[src/rtl/mau_lsu_pkg.sv]
// rtl/mau_lsu_pkg.sv - shared encodings, state type and legality helper for the memory access unit
package mau_lsu_pkg;

  localparam logic [2:0] F3_LB  = 3'b000;
  localparam logic [2:0] F3_LH  = 3'b001;
  localparam logic [2:0] F3_LW  = 3'b010;
  localparam logic [2:0] F3_LBU = 3'b100;
  localparam logic [2:0] F3_LHU = 3'b101;
  localparam logic [2:0] F3_SB  = 3'b000;
  localparam logic [2:0] F3_SH  = 3'b001;
  localparam logic [2:0] F3_SW  = 3'b010;

  localparam int unsigned TIMEOUT_DEFAULT = 255;

  typedef enum logic {ST_IDLE, ST_BUS} state_t;

  // Size/sign encoding must be supported for the direction and the address naturally aligned.
  function automatic logic access_legal(input logic is_store, input logic [2:0] f3,
                                        input logic [1:0] off);
    logic ok;
    ok = 1'b0;
    case (f3)
      F3_LB:  ok = 1'b1;
      F3_LH:  ok = ~off[0];
      F3_LW:  ok = (off == 2'b00);
      F3_LBU: ok = ~is_store;
      F3_LHU: ok = ~is_store & ~off[0];
      default: ok = 1'b0;
    endcase
    return ok;
  endfunction

endpackage

[src/rtl/mau_load_format.sv]
// rtl/mau_load_format.sv - byte-lane select and sign/zero extension of a loaded word
module mau_load_format
  import mau_lsu_pkg::*;
(
  input  logic [31:0] rdata,
  input  logic [1:0]  offset,
  input  logic [2:0]  funct3,
  output logic [31:0] result
);

  logic [31:0] shifted;

  always_comb begin
    shifted = rdata >> {offset, 3'b000};
    result  = shifted;
    case (funct3)
      F3_LB:   result = {{24{shifted[7]}}, shifted[7:0]};
      F3_LH:   result = {{16{shifted[15]}}, shifted[15:0]};
      F3_LBU:  result = {24'h0, shifted[7:0]};
      F3_LHU:  result = {16'h0, shifted[15:0]};
      default: result = shifted;
    endcase
  end

endmodule

[src/rtl/mau_lsu.sv]
// rtl/mau_lsu.sv - single-outstanding load/store unit with stall, hazard and error reporting
module mau_lsu
  import mau_lsu_pkg::*;
#(
  parameter int unsigned TIMEOUT_CYCLES = TIMEOUT_DEFAULT
) (
  input  logic        clk,
  input  logic        reset,
  input  logic        riscv_LOAD,
  input  logic        riscv_STORE,
  input  logic [2:0]  funct3,
  input  logic [31:0] addr_toMAU,
  input  logic [31:0] data_toMAU,
  input  logic [4:0]  rd_addr,
  input  logic [4:0]  dec_rs1_addr,
  input  logic [4:0]  dec_rs2_addr,
  input  logic        dec_rs1en,
  input  logic        dec_rs2en,
  output logic        mem_req,
  output logic        mem_we,
  output logic [31:0] mem_addr,
  output logic [31:0] mem_wdata,
  output logic [3:0]  mem_wstrb,
  input  logic        mem_ack,
  input  logic [31:0] mem_rdata,
  output logic        mau_stall,
  output logic        MAU_data_conflict,
  output logic        wb_valid,
  output logic [4:0]  wb_rd,
  output logic [31:0] data_toReg,
  output logic        misalign_err,
  output logic        bus_err,
  output logic [31:0] err_addr
);

  state_t      state_q, state_d;
  logic [7:0]  cnt_q;
  logic [2:0]  f3_q;
  logic [1:0]  off_q;
  logic [4:0]  rd_q;
  logic        access, legal, accept, timeout;
  logic [31:0] st_wdata, fmt_data;
  logic [3:0]  st_wstrb;

  assign access  = riscv_LOAD | riscv_STORE;
  assign legal   = access_legal(riscv_STORE, funct3, addr_toMAU[1:0]);
  assign accept  = (state_q == ST_IDLE) & access & legal;
  assign timeout = (state_q == ST_BUS) & ~mem_ack & (cnt_q == 8'(TIMEOUT_CYCLES - 1));
  assign mem_req = (state_q == ST_BUS);

  assign mau_stall = accept | ((state_q == ST_BUS) & ~mem_ack & ~timeout);

  function automatic logic dec_reads(input logic [4:0] r);
    return (dec_rs1en & (dec_rs1_addr == r)) | (dec_rs2en & (dec_rs2_addr == r));
  endfunction

  // The hazard covers the accept cycle, the bus wait and the writeback cycle of a load.
  assign MAU_data_conflict =
      (accept & ~riscv_STORE & (rd_addr != 5'd0) & dec_reads(rd_addr)) |
      ((state_q == ST_BUS) & ~mem_we & (rd_q != 5'd0) & dec_reads(rd_q)) |
      (wb_valid & (wb_rd != 5'd0) & dec_reads(wb_rd));

  always_comb begin
    st_wdata = data_toMAU;
    st_wstrb = 4'b1111;
    case (funct3[1:0])
      2'b00: begin
        st_wdata = {4{data_toMAU[7:0]}};
        st_wstrb = 4'b0001 << addr_toMAU[1:0];
      end
      2'b01: begin
        st_wdata = {2{data_toMAU[15:0]}};
        st_wstrb = 4'b0011 << addr_toMAU[1:0];
      end
      default: ;
    endcase
  end

  mau_load_format u_fmt (
    .rdata  (mem_rdata),
    .offset (off_q),
    .funct3 (f3_q),
    .result (fmt_data)
  );

  always_ff @(posedge clk or posedge reset) begin
    if (reset) state_q <= ST_IDLE;
    else       state_q <= state_d;
  end

  always_comb begin
    state_d = state_q;
    case (state_q)
      ST_IDLE: if (accept) state_d = ST_BUS;
      ST_BUS:  if (mem_ack || timeout) state_d = ST_IDLE;
      default: state_d = ST_IDLE;
    endcase
  end

  always_ff @(posedge clk or posedge reset) begin
    if (reset) begin
      mem_we       <= 1'b0;
      mem_addr     <= 32'h0;
      mem_wdata    <= 32'h0;
      mem_wstrb    <= 4'h0;
      cnt_q        <= 8'h0;
      f3_q         <= 3'h0;
      off_q        <= 2'h0;
      rd_q         <= 5'h0;
      wb_valid     <= 1'b0;
      wb_rd        <= 5'h0;
      data_toReg   <= 32'h0;
      misalign_err <= 1'b0;
      bus_err      <= 1'b0;
      err_addr     <= 32'h0;
    end else begin
      wb_valid     <= 1'b0;
      misalign_err <= 1'b0;
      bus_err      <= 1'b0;
      if (state_q == ST_IDLE) begin
        if (access && !legal) begin
          misalign_err <= 1'b1;
          err_addr     <= addr_toMAU;
        end else if (accept) begin
          mem_addr  <= {addr_toMAU[31:2], 2'b00};
          mem_we    <= riscv_STORE;
          mem_wdata <= riscv_STORE ? st_wdata : 32'h0;
          mem_wstrb <= riscv_STORE ? st_wstrb : 4'h0;
          f3_q      <= funct3;
          off_q     <= addr_toMAU[1:0];
          rd_q      <= rd_addr;
          cnt_q     <= 8'h0;
        end
      end else if (mem_ack) begin
        cnt_q <= 8'h0;
        if (!mem_we) begin
          wb_valid   <= 1'b1;
          wb_rd      <= rd_q;
          data_toReg <= fmt_data;
        end
      end else if (timeout) begin
        cnt_q    <= 8'h0;
        bus_err  <= 1'b1;
        err_addr <= {mem_addr[31:2], off_q};
      end else begin
        cnt_q <= cnt_q + 8'd1;
      end
    end
  end

endmodule

[config.mk]
export PLATFORM = ihp-sg13g2
export DESIGN_NAME = mau_lsu
export DESIGN_NICKNAME = d
export VERILOG_FILES = /design/src/rtl/mau_lsu_pkg.sv /design/src/rtl/mau_load_format.sv /design/src/rtl/mau_lsu.sv
export SDC_FILE = /design/constraint.sdc
export NUM_CORES = 1
export LEC_CHECK = 0
export BUFFER_PORTS_ARGS = -buffer_cell sg13g2_buf_2
export CAP_MARGIN = 20
export CORE_UTILIZATION = 57
export CTS_CLUSTER_SIZE = 7
export DETAILED_ROUTE_END_ITERATION = 10
export PLACE_DENSITY = 0.88
export SETUP_SLACK_MARGIN = 0.5
export SLEW_MARGIN = 15
export SYNTH_ARGS = -nofsm -noshare
export SYNTH_HDL_FRONTEND = slang
export SYNTH_SLANG_ARGS = --single-unit
[constraint.sdc]
create_clock -name clk -period 8.7 [get_ports clk]
set_clock_uncertainty 0.1 [all_clocks]
set_input_delay 1.74 -clock clk [delete_from_list [all_inputs] [get_ports clk]]
set_output_delay 1.74 -clock clk [all_outputs]
set_load 0.1 [all_outputs]
* After elaboration in Yosys (flattened, before gate mapping)
Cells that the tools add are included.
** Storage, ports and cells
- Memories kept :: 0
- Bits in registers :: 158
- Bits in latches :: 0
- Memory bits (read-only) :: 0
- Input bits :: 121
- Logic and storage cells :: 113
- Output and inout port bits :: 144
- Bits in writable memories :: 0
** Operators by class
- Equal/unequal tests :: 18
- Reduce and logical (&&, ||, !) cells :: 16
- $lt $le $gt $ge :: 0
- Shifts and indexed selects :: 3
- Div/mod/pow operators :: 0
- $mul :: 0
- Mux-type cells :: 26
- $add $sub $neg :: 1
- Bitwise logic cells :: 34
** Operators with widths (count)
- 32-bit 2-to-1 mux :: 5
- 32-bit case mux with 4 select lines :: 1
- 32-bit case mux with 2 select lines :: 1
- 8-bit 2-to-1 mux :: 5
- 32-bit by 5-bit right shift with 32-bit output :: 1
- 5-bit equality test :: 6
- 1-bit bitwise AND :: 20
- 5-bit nonzero test :: 3
- 3-bit equality test, second input constant :: 4
- 1-bit 2-to-1 mux :: 10
- 3-bit AND reduction :: 3
- 8-bit by 1-bit adder with 8-bit output, second input constant :: 1
- 8-bit equality test, second input constant :: 1
- 4-bit case mux with 2 select lines :: 1
- 1-bit inverter :: 7
- 1-bit bitwise OR :: 7
- 3-bit by 1-bit equality test with 1-bit output, second input constant :: 2
- 3-bit zero test :: 2
- 1-bit case mux with 5 select lines :: 1
- 2-bit zero test :: 2
- 4-bit 2-to-1 mux :: 1
- 2-bit inequality test, second input constant :: 2
- 2-bit nonzero test :: 2
- 1-bit by 2-bit << shifter with 4-bit output, first input constant :: 1
- other kinds (9) :: 9

* Depth between registers and ports, before layout
Gate-level depths: netlist (run 1).
- Depth after elaboration :: 9
- Gate-level depth with buffers :: 10
- Gate-level depth less buffers :: 5

* Hierarchy
A second synthesis (run 1) with hierarchy kept.
** Unflattened totals
- Cells, all modules :: 742
- Area, all modules :: 15015.9 um^2
** Modules (own cells, without submodules)
- mau_lsu :: seq. area each 7740.2 um^2, area an instance 13700.5 um^2, times used 1, cells each 614
- mau_load_format :: seq. area each 0.0 um^2, area an instance 1315.4 um^2, times used 1, cells each 128

* Least setup slack after synthesis (run 1)
No wires, ideal clock.
- Path kind :: input port to output port
- Start :: input port addr_toMAU[0]
- End :: output port mau_stall
- Slack :: 4012 ps
- Arrival :: 2848 ps
- Stages :: 9
- Buffers on the path :: 5
- Cells stage by stage :: buf_16 a221oi_1 or2_1 buf_8 nand2_1 buf_4 buf_8 buf_4 nand2_1
** Between the ends
- Word-level cells in the longest chain between the ends :: 5
- Elaborated cells on any way between the ends :: 6
- Those cells by class :: mux: 1; bitwise: 4; reduce/logical: 1
** Ends and longest elaborated chain
- start: declaration :: line mau_lsu.sv:12 : input logic [31:0] addr_toMAU,
- 1-bit inverter :: line mau_lsu_pkg.sv:24, mau_lsu_pkg.sv:27
- 1-bit bitwise AND :: line mau_lsu_pkg.sv:27 : F3_LHU: ok = ~is_store & ~off[0];
- 1-bit case mux with 5 select lines (*) :: line mau_lsu_pkg.sv:22 : case (f3)
- 1-bit bitwise AND (*) :: line mau_lsu.sv:47 : assign accept = (state_q == ST_IDLE) & access & legal;
- 1-bit bitwise OR (*) :: line mau_lsu.sv:51 : assign mau_stall = accept | ((state_q == ST_BUS) & ~mem_ack & ~timeout);
- end: declaration :: line mau_lsu.sv:26 : output logic mau_stall,
Every way passes the cells marked *; elsewhere a longest branch is shown, timed or not.

* Worst setup path after layout (run 1)
- Start :: input port addr_toMAU[0]
- End :: output port MAU_data_conflict
** Between the ends
- Word-level cells in the longest chain between the ends :: 9
- Elaborated cells on any way between the ends :: 10
- Those cells by class :: mux: 1; bitwise: 8; reduce/logical: 1
** Ends and longest elaborated chain
- 1-bit inverter :: line mau_lsu_pkg.sv:24, mau_lsu_pkg.sv:27
- 1-bit bitwise AND :: line mau_lsu_pkg.sv:27
- 1-bit case mux with 5 select lines (*) :: line mau_lsu_pkg.sv:22
- 1-bit bitwise AND (*) :: line mau_lsu.sv:47
- 1-bit bitwise AND (*) (3 in a row) :: line mau_lsu.sv:59 : (accept & ~riscv_STORE & (rd_addr != 5'd0) & dec_reads(rd_addr)) |
- 1-bit bitwise OR (*) :: line mau_lsu.sv:59
- 1-bit bitwise OR (*) :: line mau_lsu.sv:60 : ((state_q == ST_BUS) & ~mem_we & (rd_q != 5'd0) & dec_reads(rd_q)) |
- end: declaration :: line mau_lsu.sv:27 : output logic MAU_data_conflict,
Marked as above.

==> results of run 1 <==
worst max-delay path by stage:
stage               cells past startpoint  slack (ps)     startpoint           endpoint
floorplan                               1        3960          reset            bus_err
global placement                        7        4070  addr_toMAU[0]  MAU_data_conflict
detailed placement                      7        4060  addr_toMAU[0]  MAU_data_conflict
CTS                                     7        4060  addr_toMAU[0]  MAU_data_conflict
global route                            7        3980  addr_toMAU[0]  MAU_data_conflict
finish                                  7        4080  addr_toMAU[0]  MAU_data_conflict
critical path, cell delays in order:
cell	delay [ps]
buf_2	100
a221oi_1	150
or2_1	180
nand4_1	190
a21oi_1	110
or3_1	100
buf_2	210
cell usage after synthesis (all sizes together):
library cell | number | area [um^2]
xnor2 | 6 | 87.1
dlygate4sd2 | 2 | 29.0
a22oi | 24 | 260
and2 | 8 | 72.6
a21oi | 32 | 296
or4 | 2 | 29.0
nand2 | 117 | 849
buf | 53 | 655
nand2b | 6 | 54.4
mux4 | 1 | 38.1
xor2 | 25 | 363
inv | 33 | 180
mux2 | 144 | 2620
tielo | 1 | 7.26
nor2 | 14 | 112
nor4 | 9 | 120
nand4 | 5 | 54.4
dfrbpq | 158 | 7740
a21o | 6 | 76.2
nand3 | 9 | 81.6
nor2b | 22 | 203
or2 | 1 | 9.07
nor3 | 9 | 88.9
or3 | 1 | 12.7
o21ai | 79 | 717
a221oi | 1 | 14.5
metrics by stage:
stage	utilization	power, uW
finish	0.731	3490
global route	0.731	3590
CTS	0.731	3500
detailed placement	0.671	2700
global placement	0.671	2680
floorplan	-	2430
flip-flops by register name, indices dropped and copies added, names as in the netlist:
signal	flops
bus_err	1
cnt_q	8
data_toReg	32
err_addr	32
f3_q	3
mem_addr	30
mem_req	1
mem_wdata	32
mem_we	1
mem_wstrb	4
misalign_err	1
off_q	2
rd_q	5
wb_rd	5
wb_valid	1
per-layer routing:
layer	global-route usage	vias up
Metal1	-	3448
Metal2	0.305	3209
Metal3	0.174	210
Metal4	0.00231	0
Metal5	0	-
power breakdown:
group / switching, uW / internal [uW]
registers: 109 / 1290
clock network: 244 / 545
logic: 986 / 315
total: 1340 / 2150
cells by family after synthesis:
kind of cell,count (synthesis),synth area share
AND/OR/NAND/NOR,203,0.114
flip-flops,158,0.524
multiplexers,145,0.180
AO/OA/AOI/OAI,142,0.0923
buffers and inverters,88,0.0585
XOR/XNOR,31,0.0305
other,1,0.000491
area by class of cell:
class,instances,area share
Timing Repair Buffer,347,0.161
Tie cell,2,0.000780
Clock inverter,2,0.000585
Sequential cell,158,0.416
Clock buffer,49,0.0809
Inverter,33,0.00966
Multi-Input combinational cell,521,0.331
==> reports/results.ini, run 1 <==
[run_status]
outcome=complete, but fails checks
violations=fanout limit

[clock_network]
numClockSinks=158
cts_root_buf=buf_8
postCtsSetupBuffers=0
ctsHoldBuffers=0
post_cts_resized=0
clk_path_buf_depth=3
clk_pin_slew_worst_paths_ps=20
cts_tree=done
h-tree-depth=5
cts_made_buffers=49
insertion_delay_ps=370

[worst_setup_path]
reg2regPathDepth=7
worst_setup_path_end_kind=primary output
cp_max_fo=8
r2r_slack_ps=6760
rr_startpoint=mem_req
cp.arrival_ps=2780
timing.rr.end=err_addr[11]
critical_path_class=in -> out
cp-start-kind=input pin
required_ps=6860

[route]
vias=6867
ant_nets=0
dr.max_layer_used=Metal4
drt-wirelength-per-cell_um=30.9
drt_iter0_drc=428
drc=0
dr.pass1.iters=5
routed_wl_um=34300
wl_metal2_um=18500
via_per_inst=6.18
wl_metal3_um=14600
wl_metal4_um=1190

[die]
initial_core_util=0.580
dieArea_um2=38400
ios=265
die_y_um=196
core_um2=25500
rows=42
tap_cells=0
dieWidth_um=196

[place]
preCtsSetupSlack_ps=4060
hpwlAfterDp_um=26500
port_buffers=262
post-place-cells=1061
placed_area_um2=17100
gp_congestion=0.585

[synth]
yosys_warnings=1
ys_seq_elements=158
ys_seq_area_frac=0.524
syn_avg_cell_area_um2=19.2
ys_types=36
synth_area_um2=14800
synthCells=768

[run]
cap_violations=0

[cells_and_area]
syn_to_final_growth_pct=25.9
final_nets=1233
drive_gt1_frac=0.290
layout_common_cells=buf_2 (262), dfrbpq_1 (158), mux2_1 (140)
final_cell_area_um2=18600
fillCellCount=1030
n_antenna_cell=0
multi_input_area_um2=6160
register_area_um2=7740
final_cells=1112
mostFrequentLayoutCell=buf_2

[sta]
max_slew_margin=0.807
rsz0062_at_grt=false
slew_viol_final=0
finalCriticalPeriod_ps=4620
setup_violations=0
worst_slew_pin_slew_ps=485
drv_fanout=1
fin_crit_sh=0.531
tns_ps=0
holdWs_ps=182
final-hold-violation-count=0
setup_slack_ps=4080
clock.fmax_mhz=216

[global_routing]
grt_pass1_vias=7086
globalRouteOverflowTotal=0
grt_start_max_net_pins=17
grt_pass1_wl_um=51200
antenna_found_initial=0
track_usage=0.117

[min_path]
hold_depth=2
holdPathEnd=mem_wdata[0]
min_path_type=reg -> reg
worst_hold_startpoint=mem_wdata[0]

[power_and_ir_drop]
peakVddDrop_uv=2720
power_density_nw_per_um2=188
leakagePower_uw=0.596

Note: power is estimated with default switching activity, not from simulation.
==> run 2: changes to the inputs <==
--- a/config.mk
+++ b/config.mk
@@ -7,10 +7,10 @@
 export LEC_CHECK = 0
 export BUFFER_PORTS_ARGS = -buffer_cell sg13g2_buf_2
 export CAP_MARGIN = 20
-export CORE_UTILIZATION = 57
+export CORE_UTILIZATION = 53
 export CTS_CLUSTER_SIZE = 7
 export DETAILED_ROUTE_END_ITERATION = 10
-export PLACE_DENSITY = 0.88
+export PLACE_DENSITY = 0.82
 export SETUP_SLACK_MARGIN = 0.5
 export SLEW_MARGIN = 15
 export SYNTH_ARGS = -nofsm -noshare
==> constraint.sdc (replaced) <==
create_clock -name clk -period 4.27 [get_ports clk]
set_clock_uncertainty 0.1 [all_clocks]
set_input_delay 0.854 -clock clk [delete_from_list [all_inputs] [get_ports clk]]
set_output_delay 0.854 -clock clk [all_outputs]
set_load 0.1 [all_outputs]
==> run 2 against run 1 <==
The run still ends with fanout limit unresolved. Non-clock buffer count rose by 1. Combinational power rose by 100%. Core utilization fell by 4.3 points. Sequential share of layout area barely moved. Setup slack got worse by 2700 ps. Via count fell by 1.1%. Global-route usage fell by 0.71 points. Total power rose by 100%. Hold slack got worse by 1.1 ps. Largest cell class unchanged. Largest power group unchanged.
==> reports/results.ini, run 2 (synthesis results as in run 1) <==
[sta]
finalCriticalPeriod_ps=2870
clock.fmax_mhz=348
max_slew_margin=0.811  ; was 0.807
worst_slew_pin_slew_ps=474  ; was 485 ps
tns_ps=0  ; unchanged
fin_crit_sh=0.673
setup_violations=0  ; unchanged
drv_fanout=1  ; unchanged
slew_viol_final=0  ; unchanged
rsz0062_at_grt=false  ; unchanged
final-hold-violation-count=0  ; unchanged

[clock_network]
ctsHoldBuffers=0  ; unchanged
post_cts_resized=0  ; unchanged
clk_pin_slew_worst_paths_ps=20  ; about the same
cts_root_buf=buf_8  ; unchanged
cts_tree=done  ; unchanged
cts_made_buffers=49  ; unchanged
insertion_delay_ps=370  ; about the same
h-tree-depth=5  ; unchanged
clk_path_buf_depth=3  ; unchanged
postCtsSetupBuffers=0  ; unchanged
numClockSinks=158  ; unchanged

[cells_and_area]
multi_input_area_um2=6160  ; unchanged
register_area_um2=7740  ; unchanged
n_antenna_cell=0  ; unchanged
postLayoutCoreUtil=0.687  ; was 0.731
final_nets=1234  ; was 1233
drive_gt1_frac=0.291  ; was 0.290
final_cell_area_um2=18600  ; about the same
mostFrequentLayoutCell=buf_2  ; unchanged
syn_to_final_growth_pct=26.0  ; was 25.9%
fillCellCount=1235  ; was 1030
reg.largest.list=data_toReg: 32 flops, err_addr: 32 flops, mem_wdata: 32 flops  ; unchanged
layout_common_cells=buf_2 (262), dfrbpq_1 (158), mux2_1 (140)  ; unchanged

[power_and_ir_drop]
p_comb_frac=0.373  ; about the same
p_int_uw=4380  ; was 2150 uW
clock_power_share=0.225  ; was 0.226
sequentialPowerShare=0.401  ; about the same
peakVddDrop_uv=3960  ; was 2720 uV
power_density_nw_per_um2=382  ; was 188 nW/um^2
netSwitchingFraction=0.384  ; about the same
leakagePower_uw=0.679  ; was 0.596 uW
p_switching_uw=2730  ; was 1340 uW

[route]
via_per_inst=6.10  ; was 6.18
wl_metal3_um=14700  ; was 14600 um
ant_nets=0  ; unchanged
vias=6789  ; was 6867
wl_metal4_um=929  ; was 1190 um
routed_wl_um=34100  ; was 34300 um
drt-wirelength-per-cell_um=30.6  ; was 30.9 um
drt_iter0_drc=375  ; was 428
drc=0  ; unchanged
dr.pass1.iters=4  ; was 5
wl_metal2_um=18400  ; was 18500 um

[die]
rows=43  ; was 42
ios=265  ; unchanged
core_um2=27100  ; was 25500 um^2
initial_core_util=0.546  ; was 0.580
tap_cells=0  ; unchanged
die_y_um=202  ; was 196 um
dieArea_um2=40800  ; was 38400 um^2
dieWidth_um=202  ; was 196 um

[run_status]
violations=fanout limit  ; unchanged
outcome=complete, but fails checks  ; unchanged

[worst_setup_path]
crit_path_start=funct3[0]  ; was addr_toMAU[0]
worst_setup_path_end_kind=primary output  ; unchanged
cp-start-kind=input pin  ; unchanged
slowest_delay_ps=210  ; about the same
timing.rr.end=err_addr[13]  ; was err_addr[11]
reg2regPathDepth=7  ; unchanged
cp.arrival_ps=1920  ; was 2780 ps
crit_path_end=MAU_data_conflict  ; unchanged
crit_slowest_cell=nand4_1  ; was buf_2
required_ps=3320  ; was 6860 ps
cp_max_fo=6  ; was 8
crit_top_cell=buf_2  ; unchanged
rr_startpoint=mem_req  ; unchanged
r2r_slack_ps=2420  ; was 6760 ps
critical_path_class=in -> out  ; unchanged
cp_cell_sequence=buf_2, a221oi_1, or2_1, nand4_1, a21oi_1, or3_1, buf_2  ; unchanged

[global_routing]
grt_pass1_wl_um=51300  ; was 51200 um
grt_start_max_net_pins=17  ; unchanged
track_usage=0.109  ; was 0.117
globalRouteOverflowTotal=0  ; unchanged
antenna_found_initial=0  ; unchanged
grt_pass1_vias=7060  ; was 7086

[place]
port_buffers=262  ; unchanged
hpwlAfterDp_um=26900  ; was 26500 um
gp_congestion=0.584  ; was 0.585
placed_area_um2=17100  ; about the same

[min_path]
min_path_type=reg -> reg  ; unchanged

[run]
cap_violations=0  ; unchanged

[run 2: worst min path at each step]
stage	slack (ps)	endpoint	cells after the start	startpoint
after floorplan	190	bus_err	2	cnt_q[7]
after global placement	170	mem_wdata[23]	2	mem_wdata[23]
after detailed placement	180	mem_wdata[0]	2	mem_wdata[0]
after CTS	180	mem_wdata[29]	2	mem_wdata[29]
after global routing	200	mem_wdata[14]	2	mem_wdata[14]
final	180	mem_wdata[29]	2	mem_wdata[29]
[run 2: layer usage]
metal	share of wire	up-vias	global-route usage
Metal1	-	3458	-
Metal2	0.54	3196	0.280
Metal3	0.43	135	0.168
Metal4	0.027	0	0.00271
Metal5	0	-	0
[run 2: power groups by stage]
stage	clock network (uW)	logic [uW]	registers, uW
floorplan	0	637	4310
finish	1600	2650	2850
detailed placement	0	2650	2860
global placement	0	2630	2850
CTS	1610	2660	2850
global route	1670	2760	2890
[run 2: cell type report]
type / instances / share of cell area
repair buffers: 348 / 0.161
flip-flops and latches: 158 / 0.416
inverters: 33 / 0.00975
tie cells: 2 / 0.000780
multi-input cells: 521 / 0.331
clock inverters: 2 / 0.000585
clock buffers: 49 / 0.0808
[run 2: critical path: cells and delay by family]
| family | cells | cell delay [ps] |
|---|---|---|
| AND/OR/NAND/NOR | 3 | 480 |
| buffers and inverters | 2 | 300 |
| AO/OA/AOI/OAI | 2 | 280 |
[run 2: per-stage QoR]
| stage | setup WS (ps) | power (uW) | hold WS (ps) | instances |
|---|---|---|---|---|
| detailed placement | 1380 | 5510 | 177 | 1062 |
| floorplan | 1350 | 4950 | 194 | 769 |
| finish | 1400 | 7110 | 181 | 1113 |
| global route | 1250 | 7320 | 195 | 1113 |
| CTS | 1370 | 7130 | 183 | 1113 |
| global placement | 1420 | 5480 | 170 | 1062 |
==> run 3: changes to the inputs <==
==> constraint.sdc (replaced) <==
create_clock -name clk -period 2.98 [get_ports clk]
set_clock_uncertainty 0.1 [all_clocks]
set_input_delay 0.596 -clock clk [delete_from_list [all_inputs] [get_ports clk]]
set_output_delay 0.596 -clock clk [all_outputs]
set_load 0.1 [all_outputs]
==> run 3 against run 2 <==
The run still ends with fanout limit unresolved. Largest cell class unchanged. Clock power grew 44%. Critical path type unchanged. Die area is the same. Total power grew 43%. Routed wire length shrank 1.8%. Largest power group unchanged. First-iteration DRC count shrank 11%. Combinational power grew 43%.
==> reports/results.ini, run 3 (synthesis results as in run 1) <==
[clock_network]
clk_path_buf_depth=3  ; unchanged
numClockSinks=158  ; unchanged
postCtsSetupBuffers=0  ; unchanged
cts_root_buf=buf_8  ; unchanged
insertion_delay_ps=370  ; about the same
cts_made_buffers=49  ; unchanged
h-tree-depth=5  ; unchanged
cts_tree=done  ; unchanged
clk_pin_slew_worst_paths_ps=20  ; about the same

[global_routing]
grt_pass1_vias=7022  ; was 7060
antenna_found_initial=0  ; unchanged
track_usage=0.108  ; was 0.109
grt_pass1_wl_um=50500  ; was 51300 um
grt_start_max_net_pins=17  ; unchanged
globalRouteOverflowTotal=0  ; unchanged

[place]
gp_congestion=0.581  ; was 0.584
port_buffers=262  ; unchanged
hpwlAfterDp_um=27000  ; was 26900 um
placed_area_um2=17100  ; about the same
post-place-cells=1066  ; was 1062

[die]
die_y_um=202  ; unchanged
core_um2=27100  ; unchanged
dieWidth_um=202  ; unchanged
ios=265  ; unchanged
initial_core_util=0.546  ; unchanged
dieArea_um2=40800  ; unchanged
rows=43  ; unchanged
tap_cells=0  ; unchanged

[worst_setup_path]
rr_startpoint=mem_req  ; unchanged
cp_max_fo=5  ; was 6
timing.rr.end=data_toReg[4]  ; was err_addr[13]
cp-start-kind=input pin  ; unchanged
reg2regPathDepth=7  ; unchanged
cp.arrival_ps=1700  ; was 1920 ps
r2r_slack_ps=1200  ; was 2420 ps
required_ps=2280  ; was 3320 ps
worst_setup_path_end_kind=primary output  ; unchanged
critical_path_class=in -> out  ; unchanged

[cells_and_area]
syn_to_final_growth_pct=26.3  ; was 26.0%
postLayoutCoreUtil=0.689  ; was 0.687
final_nets=1238  ; was 1234
fillCellCount=1253  ; was 1235
n_antenna_cell=0  ; unchanged
drive_gt1_frac=0.292  ; was 0.291
layout_common_cells=buf_2 (262), dfrbpq_1 (158), mux2_1 (140)  ; unchanged
final_cell_area_um2=18700  ; was 18600 um^2
mostFrequentLayoutCell=buf_2  ; unchanged
final_cells=1117  ; was 1113
reg.largest.list=data_toReg: 32 flops, err_addr: 32 flops, mem_wdata: 32 flops  ; unchanged

[sta]
tns_ps=0  ; unchanged
max_slew_margin=0.802  ; was 0.811
slew_viol_final=0  ; unchanged
clock.fmax_mhz=417
final-hold-violation-count=0  ; unchanged
fin_crit_sh=0.804
finalCriticalPeriod_ps=2400
setup_violations=0  ; unchanged
worst_slew_pin_slew_ps=495  ; was 474 ps
drv_fanout=1  ; unchanged
rsz0062_at_grt=false  ; unchanged

[route]
routed_wl_um=33400  ; was 34100 um
ant_nets=0  ; unchanged
drt_iter0_drc=335  ; was 375
dr.pass1.iters=5  ; was 4
drt-wirelength-per-cell_um=29.9  ; was 30.6 um
drc=0  ; unchanged
via_per_inst=6.01  ; was 6.10
vias=6717  ; was 6789

[power_and_ir_drop]
peakVddDrop_uv=12800  ; was 3960 uV
power_density_nw_per_um2=546  ; was 382 nW/um^2
leakagePower_uw=0.674  ; was 0.679 uW

[min_path]
worst_hold_startpoint=mem_wdata[30]  ; was mem_wdata[29]
min_path_type=reg -> reg  ; unchanged
holdPathEnd=mem_wdata[30]  ; was mem_wdata[29]
hold_depth=2  ; unchanged

[run_status]
violations=fanout limit  ; unchanged
outcome=complete, but fails checks  ; unchanged

[run]
cap_violations=0  ; unchanged

-- run 3: cell types whose count changed in the layout (fill, tap and decap cells not counted), sizes merged --
| cell | previous run | this run |
|---|---|---|
| buf | 397 | 401 |
-- run 3: repair_timing --
item                                    CTS  global route
endpoints found under the setup margin    0             1
gates resized for setup                   0             2
hold buffers                              0             0
-- run 3: how the worst max path moves through the flow --
stage | start | endpoint | slack [ps] | cells past startpoint
detailed placement | funct3[0] | MAU_data_conflict | 520 | 8
floorplan | addr_toMAU[0] | mau_stall | 580 | 9
global route | funct3[0] | MAU_data_conflict | 510 | 8
CTS | funct3[0] | MAU_data_conflict | 520 | 8
finish | funct3[0] | MAU_data_conflict | 580 | 8
global placement | funct3[0] | MAU_data_conflict | 560 | 8
-- run 3: layout make-up --
class | instances | area [um^2] | share of cell area
clock buffer | 49 | 1500 | 0.0807
clock inverter | 2 | 10.9 | 0.000584
timing repair buffer | 352 | 3040 | 0.163
tie | 2 | 14.5 | 0.000778
sequential | 158 | 7740 | 0.415
multi-input combinational | 521 | 6160 | 0.330
inverter | 33 | 181 | 0.00973
-- run 3: critical path, cell delays in order --
cell	delay, ps
buf_2	80
buf_1	120
a221oi_1	180
or2_2	170
nand4_1	180
a21oi_1	110
or3_1	110
buf_4	170
-- run 3: through the flow --
stage	power, uW	setup WS, ps	hold WS (ps)
final	10200	583	184
after detailed placement	7900	517	178
after global placement	7850	560	172
after global routing	10500	514	198
after floorplan	7090	580	194
after CTS	10200	515	185
-- run 3: power by group --
part           switching [uW]  internal, uW
Sequential                315          3760
Clock                     711          1590
Combinational            2870           922
Total                    3900          6280
-- run 3: routing by layer --
metal,vias up,global-route usage,routed length (um)
Metal4,6,0.000974,680
Metal1,3465,-,-
Metal5,-,0,12
Metal2,3105,0.273,18000
Metal3,141,0.168,14700
